`src/rtl/clint_if.sv`:
```
// ---------------------------------------------------------------------------
// clint_if -- register bus between a bus master and the CLINT.
//   Single-outstanding request/response:
//     bus_clint_req    master->slave  1   request pulse
//     bus_clint_we     master->slave  1   1 = write, 0 = read
//     bus_clint_addr   master->slave  16  byte offset, word aligned
//     bus_clint_wdata  master->slave  32  write data
//     clint_bus_ack    slave->master  1   completion pulse
//     clint_bus_rdata  slave->master  32  read data (valid with ack)
//     clint_bus_err    slave->master  1   error flag (valid with ack)
// ---------------------------------------------------------------------------
interface clint_if;
  logic        bus_clint_req;
  logic        bus_clint_we;
  logic [15:0] bus_clint_addr;
  logic [31:0] bus_clint_wdata;
  logic        clint_bus_ack;
  logic [31:0] clint_bus_rdata;
  logic        clint_bus_err;

  modport master (
    output bus_clint_req, bus_clint_we, bus_clint_addr, bus_clint_wdata,
    input  clint_bus_ack, clint_bus_rdata, clint_bus_err
  );

  modport slave (
    input  bus_clint_req, bus_clint_we, bus_clint_addr, bus_clint_wdata,
    output clint_bus_ack, clint_bus_rdata, clint_bus_err
  );
endinterface

```
`src/rtl/clint.sv`:
```
// ---------------------------------------------------------------------------
// clint -- core-local interruptor.
//   64-bit mtime/mtimecmp timer and MSIP software-interrupt bit behind a
//   single-outstanding register bus. Drives timer/software interrupt request
//   levels and consumes per-source acks.
// Ports:
//   clk                         core clock
//   rst                         asynchronous active-low reset
//   bus                         register bus (clint_if.slave)
//   all_intif_int_timer_req     level: mtime >= mtimecmp (registered)
//   all_intif_int_software_req  level: MSIP bit
//   intif_all_int_timer_ack     timer interrupt taken (no state effect)
//   intif_all_int_software_ack  software interrupt taken (clears MSIP when
//                               AUTO_CLEAR_MSIP=1)
// Register map: 0x0000 MSIP, 0x4000/0x4004 MTIMECMP lo/hi,
//               0xBFF8/0xBFFC MTIME lo/hi; anything else -> err.
// ---------------------------------------------------------------------------
module clint #(
  parameter int unsigned TICK_DIV        = 1,
  parameter bit          AUTO_CLEAR_MSIP = 1'b1
) (
  input  logic     clk,
  input  logic     rst,
  clint_if.slave   bus,
  output logic     all_intif_int_timer_req,
  output logic     all_intif_int_software_req,
  input  logic     intif_all_int_timer_ack,
  input  logic     intif_all_int_software_ack
);

  localparam int unsigned PW = (TICK_DIV > 1) ? $clog2(TICK_DIV) : 1;
  localparam logic [PW-1:0] PRESC_MAX = PW'(TICK_DIV - 1);

  localparam logic [15:0] ADDR_MSIP       = 16'h0000;
  localparam logic [15:0] ADDR_MTIMECMP_L = 16'h4000;
  localparam logic [15:0] ADDR_MTIMECMP_H = 16'h4004;
  localparam logic [15:0] ADDR_MTIME_L    = 16'hBFF8;
  localparam logic [15:0] ADDR_MTIME_H    = 16'hBFFC;

  typedef enum logic {
    S_IDLE,
    S_RESP
  } bus_state_t;

  bus_state_t    state, state_next;

  logic [63:0]   mtime;
  logic [63:0]   mtimecmp;
  logic          msip;
  logic [PW-1:0] presc;
  logic          tick;
  logic          timer_req_q;

  logic [31:0]   rdata_q;
  logic          err_q;

  logic          accept;
  logic [31:0]   rd_data;
  logic          rd_err;
  logic          wr_ok;
  logic          we_msip;
  logic          we_cmp_lo;
  logic          we_cmp_hi;
  logic          we_time_lo;
  logic          we_time_hi;

  // Timer acks are informational only; the request clears via register writes.
  logic          unused_timer_ack;
  assign unused_timer_ack = intif_all_int_timer_ack;

  // ---------------------------------------------------------------- bus FSM
  always_ff @(posedge clk or negedge rst) begin
    if (!rst) begin
      state <= S_IDLE;
    end else begin
      state <= state_next;
    end
  end

  always_comb begin
    state_next = state;
    accept     = 1'b0;
    case (state)
      S_IDLE: begin
        if (bus.bus_clint_req) begin
          accept     = 1'b1;
          state_next = S_RESP;
        end
      end
      S_RESP: begin
        // Requests arriving here are dropped, not queued.
        state_next = S_IDLE;
      end
      default: state_next = S_IDLE;
    endcase
  end

  // ---------------------------------------------------------- address decode
  always_comb begin
    rd_data = '0;
    rd_err  = 1'b0;
    case (bus.bus_clint_addr)
      ADDR_MSIP:       rd_data = {31'b0, msip};
      ADDR_MTIMECMP_L: rd_data = mtimecmp[31:0];
      ADDR_MTIMECMP_H: rd_data = mtimecmp[63:32];
      ADDR_MTIME_L:    rd_data = mtime[31:0];
      ADDR_MTIME_H:    rd_data = mtime[63:32];
      default:         rd_err  = 1'b1;
    endcase
  end

  always_comb begin
    wr_ok      = accept && bus.bus_clint_we && !rd_err;
    we_msip    = wr_ok && (bus.bus_clint_addr == ADDR_MSIP);
    we_cmp_lo  = wr_ok && (bus.bus_clint_addr == ADDR_MTIMECMP_L);
    we_cmp_hi  = wr_ok && (bus.bus_clint_addr == ADDR_MTIMECMP_H);
    we_time_lo = wr_ok && (bus.bus_clint_addr == ADDR_MTIME_L);
    we_time_hi = wr_ok && (bus.bus_clint_addr == ADDR_MTIME_H);
  end

  // Response is captured from the request-cycle state and shown in RESP.
  always_ff @(posedge clk or negedge rst) begin
    if (!rst) begin
      rdata_q <= '0;
      err_q   <= 1'b0;
    end else begin
      rdata_q <= (accept && !bus.bus_clint_we && !rd_err) ? rd_data : '0;
      err_q   <= accept && rd_err;
    end
  end

  assign bus.clint_bus_ack   = (state == S_RESP);
  assign bus.clint_bus_rdata = rdata_q;
  assign bus.clint_bus_err   = err_q;

  // ------------------------------------------------------------------ timer
  assign tick = (presc == PRESC_MAX);

  always_ff @(posedge clk or negedge rst) begin
    if (!rst) begin
      presc <= '0;
    end else if (tick) begin
      presc <= '0;
    end else begin
      presc <= presc + 1'b1;
    end
  end

  // A write to either half suppresses that cycle's increment; the other
  // half keeps its pre-edge value.
  always_ff @(posedge clk or negedge rst) begin
    if (!rst) begin
      mtime <= '0;
    end else if (we_time_lo) begin
      mtime <= {mtime[63:32], bus.bus_clint_wdata};
    end else if (we_time_hi) begin
      mtime <= {bus.bus_clint_wdata, mtime[31:0]};
    end else if (tick) begin
      mtime <= mtime + 64'd1;
    end
  end

  always_ff @(posedge clk or negedge rst) begin
    if (!rst) begin
      mtimecmp <= '1;
    end else if (we_cmp_lo) begin
      mtimecmp <= {mtimecmp[63:32], bus.bus_clint_wdata};
    end else if (we_cmp_hi) begin
      mtimecmp <= {bus.bus_clint_wdata, mtimecmp[31:0]};
    end
  end

  always_ff @(posedge clk or negedge rst) begin
    if (!rst) begin
      timer_req_q <= 1'b0;
    end else begin
      timer_req_q <= (mtime >= mtimecmp);
    end
  end

  assign all_intif_int_timer_req = timer_req_q;

  // ------------------------------------------------------------------- MSIP
  // A bus write in the same cycle as the ack takes priority.
  always_ff @(posedge clk or negedge rst) begin
    if (!rst) begin
      msip <= 1'b0;
    end else if (we_msip) begin
      msip <= bus.bus_clint_wdata[0];
    end else if (AUTO_CLEAR_MSIP && intif_all_int_software_ack) begin
      msip <= 1'b0;
    end
  end

  assign all_intif_int_software_req = msip;

endmodule

```
`src/flat_wrapper.sv`:
```
// flat-port wrapper written by rule: the top's interface ports become plain ports
module clint_flat 
#(
  parameter int unsigned TICK_DIV        = 1,
  parameter bit          AUTO_CLEAR_MSIP = 1'b1
)
  (clk, rst, all_intif_int_timer_req, all_intif_int_software_req, intif_all_int_timer_ack, intif_all_int_software_ack, bus_bus_clint_req, bus_bus_clint_we, bus_bus_clint_addr, bus_bus_clint_wdata, bus_clint_bus_ack, bus_clint_bus_rdata, bus_clint_bus_err);
  clint_if bus_i ();
  input  logic clk;
  input  logic rst;
  output logic all_intif_int_timer_req;
  output logic all_intif_int_software_req;
  input  logic intif_all_int_timer_ack;
  input  logic intif_all_int_software_ack;
  input wire logic [$bits(bus_i.bus_clint_req)-1:0] bus_bus_clint_req;
  input wire logic [$bits(bus_i.bus_clint_we)-1:0] bus_bus_clint_we;
  input wire logic [$bits(bus_i.bus_clint_addr)-1:0] bus_bus_clint_addr;
  input wire logic [$bits(bus_i.bus_clint_wdata)-1:0] bus_bus_clint_wdata;
  output wire logic [$bits(bus_i.clint_bus_ack)-1:0] bus_clint_bus_ack;
  output wire logic [$bits(bus_i.clint_bus_rdata)-1:0] bus_clint_bus_rdata;
  output wire logic [$bits(bus_i.clint_bus_err)-1:0] bus_clint_bus_err;
  assign bus_i.bus_clint_req = bus_bus_clint_req;
  assign bus_i.bus_clint_we = bus_bus_clint_we;
  assign bus_i.bus_clint_addr = bus_bus_clint_addr;
  assign bus_i.bus_clint_wdata = bus_bus_clint_wdata;
  assign bus_clint_bus_ack = bus_i.clint_bus_ack;
  assign bus_clint_bus_rdata = bus_i.clint_bus_rdata;
  assign bus_clint_bus_err = bus_i.clint_bus_err;
  clint #(.TICK_DIV(TICK_DIV), .AUTO_CLEAR_MSIP(AUTO_CLEAR_MSIP)) u_core (.clk(clk), .rst(rst), .bus(bus_i), .all_intif_int_timer_req(all_intif_int_timer_req), .all_intif_int_software_req(all_intif_int_software_req), .intif_all_int_timer_ack(intif_all_int_timer_ack), .intif_all_int_software_ack(intif_all_int_software_ack));
endmodule
```
`config.mk`:
```
export PLATFORM = asap7
export DESIGN_NAME = clint_flat
export DESIGN_NICKNAME = d
export VERILOG_FILES = /design/src/rtl/clint_if.sv /design/src/rtl/clint.sv /design/src/flat_wrapper.sv
export SDC_FILE = /design/constraint.sdc
export NUM_CORES = 1
export LEC_CHECK = 0
export BUFFER_PORTS_ARGS = -buffer_cell BUFx2_ASAP7_75t_R
export CAP_MARGIN = 25
export CORE_UTILIZATION = 55
export CORNER = BC
export DETAILED_ROUTE_END_ITERATION = 10
export PLACE_DENSITY = 0.76
export SYNTH_ARGS = -nofsm -noshare
export SYNTH_HDL_FRONTEND = slang
export SYNTH_SLANG_ARGS = --single-unit
```
`constraint.sdc`:
```
# times in ps, capacitances in fF
create_clock -name clk -period 430 [get_ports clk]
set_clock_uncertainty 20 [all_clocks]
set_input_delay 64.5 -clock clk [delete_from_list [all_inputs] [get_ports clk]]
set_output_delay 64.5 -clock clk [all_outputs]
set_load 5 [all_outputs]
```
==> metrics.md <==
| Metric | Value |
|---|---|
| Pre-antenna DRT Iters | `4` |
| Sequential element share of the synthesized area | `0.381` |
| Commonest cells after routing, fill and taps aside | `164 x DFFASRHQNx1, 164 x TIEHIx1, 156 x INVx1` |
| Syn Std Cell Area | `163 µm²` |
| Relative slew slack | `0.562` |
| Share of layout cells above drive strength 1 | `0.330` |
| Internal power | `720 µW` |
| Post-synth top flop | `DFFASRHQNx1` |
| Port Buf Inserts | `88` |
| Boundary pin count | `90` |
| HP Class | `input port to flip-flop` |
| Global-route wire length before repair | `approximately 5900 µm` |
| Hold Slack | `around 7 ps` |
| Placer Congestion | `0.611` |
| Setup TNS | `0 ps` |
| Final WL | `3850 µm` |
| Full die area | `roughly 370 µm²` |
| Via Count | `13000` |
| Die span in x | `19.2 µm` |
| CTS tree | `built` |
| Dpl hpwl | `2760 µm` |
| CTS Root Cell | `BUFx4` |
| Layout area overhead | `13.0%` |
| Final setup fails | `0` |
| Switching share of power | `0.289` |
| Synth Warn # | `1` |
| Crit-path max FO | `8` |
| Filler cell count | `approximately 1600` |
| Startpoint type of the worst setup path | `flip-flop` |
| Total power | `1.01 mW` |
| Fin. Hold Viols | `0` |
| Worst slack, placed | `62.0 ps` |
| Critical Path Source | `u_core.mtime[0]` |
| Flops & latches, synth | `164` |
| Num Clock Sinks | `between 150 and 200` |
| Congestion Overflow GR | `0` |
| Seq pwr share | `0.381` |
| Final worst slack | `~53 ps` |
| Clk slew on worst S/H paths | `13 ps` |
| Worst-skew pair later-pin latency | `65 ps` |
| CP max stage delay | `~57 ps` |
| Share of total power in the clock network | `0.523` |
| DRT iter0 DRCs | `357` |
| DRC viols | `0` |
| Buffer depth of the longest clock path | `2` |
| Vias per Instance | `8.09` |
| Synth Instances | `1234` |
| CP endpoint kind | `flip-flop` |
| Ys async rst share | `1.00` |
| Cell Count, Final, Fillers Out | `around 1600` |
| WP data required | `458 ps` |
| Top sig layer | `M5` |
| Initial Util | `0.559` |
| H-tree levels | `4` |
| Synth cell types | `42` |
| RSZ-0062 raised after global routing | `false` |
| M4 WL | `527 µm` |
| Die height | `19.2 µm` |
| Rows | `63` |
| PD cells | `5490 nW/µm²` |
| Maximum vdd ir drop | `2.97 mV` |
| Slowest CP cell | `DFFASRHQNx1` |
| Final worst path period share | `0.877` |
| Critical path class | `flip-flop to flip-flop` |
| Cts bufs inserted | `17` |
| Hold_sp | `bus_bus_clint_wdata[11]` |
| Min Tclk post-route | `377 ps` |
| Fmax | `2650 MHz` |
| Routed length on M2 | `1360 µm` |
| Slew Limit Fails | `0` |
| Sw power | `293 µW` |
| Worst path cell trace | `OR5x1, OR5x1, OR3x2, OR4x2, OR4x2, OR4x1, AO32x1, AOI21x1` |
| Wire per inst | `2.39 µm` |
| GR Util All Layers | `0.127` |
| Post-CTS Resized | `0` |
| Net count, final | `1530` |
| CP arrival | `just over 400 ps` |
| Syn Area/Cell | `0.132 µm²` |
| Status | `completed` |
| DR WL M3 | `1890 µm` |
| Pleak | `113 nW` |
| Vias in the first global route | `11400` |
| Antenna viol nets, final | `0` |
| Placed cells | `roughly 1500` |
| Crit Reg-Reg Startpoint | `u_core.mtime[0]` |
| Number of inserted diodes | `0` |
| Max cap viols | `0` |
| Maximum number of pins on one net before global-route repair | `62` |
| Slew at the pin closest to its max-slew limit | `approximately 140 ps` |
| Combinational power share | `0.095` |
| Core area | `a little under 300 µm²` |
metal layers:
| metal | global-route usage | vias up |
|---|---|---|
| M1 | - | 4684 |
| M2 | 0.315 | 7216 |
| M3 | 0.252 | 1066 |
| M4 | 0.0290 | 80 |
| M5 | 0.0243 | 0 |
| M6 | 0 | 0 |
| M7 | 0 | - |
area by class of cell:
cell class	count	area [µm²]	area share
Clock buffer	24	4.67	0.0253
Sequential cell	164	62.2	0.337
Timing Repair Buffer	149	11.8	0.0638
Tie cell	164	7.17	0.0389
Inverter	157	6.88	0.0373
Multi-Input combinational cell	823	87.6	0.475
Clock inverter	6	0.496	0.00269
Tap cell	126	3.67	0.0199
repair_timing:
action / 4_1_cts / 5_1_grt
setup buffers: 0 / 0
endpoints found under the hold margin: 74 / 4
hold buffers: 34 / 3
registers in the layout (all words and copies together) (netlist names):
name                               cells
u_core.all_intif_int_software_req      1
u_core.all_intif_int_timer_req         1
u_core.bus.clint_bus_ack               1
u_core.bus.clint_bus_err               1
u_core.bus.clint_bus_rdata            32
u_core.mtime                          64
u_core.mtimecmp                       64
Yosys cell counts, types with 4 or more instances:
| cell type | number | area share |
|---|---|---|
| AND2x2 | 19 | 0.010 |
| AND3x1 | 26 | 0.014 |
| AND4x1 | 12 | 0.0075 |
| AND5x1 | 4 | 0.0029 |
| AO21x1 | 113 | 0.061 |
| AO221x1 | 5 | 0.0045 |
| AO22x1 | 41 | 0.033 |
| AO32x1 | 15 | 0.011 |
| AOI21x1 | 11 | 0.0079 |
| AOI22x1 | 21 | 0.019 |
| BUFx2 | 88 | 0.039 |
| DFFASRHQNx1 | 164 | 0.38 |
| INVx1 | 157 | 0.042 |
| MAJx2 | 16 | 0.013 |
| NAND2x1 | 118 | 0.063 |
| NOR2x1 | 23 | 0.012 |
| OA211x2 | 74 | 0.053 |
| OA21x2 | 114 | 0.071 |
| OA22x2 | 4 | 0.0036 |
| OAI21x1 | 27 | 0.019 |
| OAI22x1 | 5 | 0.0045 |
| OR2x2 | 19 | 0.010 |
| OR2x4 | 4 | 0.0029 |
| OR3x1 | 39 | 0.021 |
| OR3x4 | 8 | 0.0064 |
| OR4x1 | 32 | 0.020 |
| OR4x2 | 6 | 0.0043 |
| OR5x1 | 16 | 0.011 |
| XNOR2x2 | 17 | 0.017 |
| XOR2x2 | 18 | 0.018 |
logic make-up (layout without fill, tap and decap cells):
group	count (synthesis)	count (layout)	share of synthesized area
compound gates	440	440	0.298
xor+xnor	35	35	0.0344
fa+ha+maj	16	16	0.0129
buf+inv	246	336	0.0819
flops	164	164	0.381
other cells	1	164	0.000268
simple gates	332	332	0.191
metrics by stage:
step	cell area (µm²)	utilization
floorplan	170	-
global placement	177	0.605
detailed placement	177	0.605
CTS	184	0.631
global route	184	0.632
finish	184	0.632
critical path, delay by kind of cell (launching register included):
family,cells,cell delay [ps]
flip-flops,1,57
AND/OR/NAND/NOR,6,244
AO/OA/AOI/OAI,2,36
power by group through the flow:
stage / logic, mW / clock network (mW) / registers [mW]
global placement: 0.0874 / 0 / 0.395
CTS: 0.0949 / 0.535 / 0.386
finish: 0.0966 / 0.530 / 0.386
floorplan: 0.0501 / 0 / 0.394
detailed placement: 0.0879 / 0 / 0.395
global route: 0.102 / 0.551 / 0.386
final timing paths:
kind,endpoint,slack [ps],depth (start not counted)
max,u_core.mtime[60],53,8
max in group asynchronous,u_core.mtimecmp[19],263,4
min,u_core.mtimecmp[43],7,3
min reg2reg,u_core.mtime[63],24,1
min in group asynchronous,u_core.bus.clint_bus_rdata[28],14,3
max reg2reg,u_core.mtime[60],53,8
Note: power is estimated with default switching activity, not from simulation.
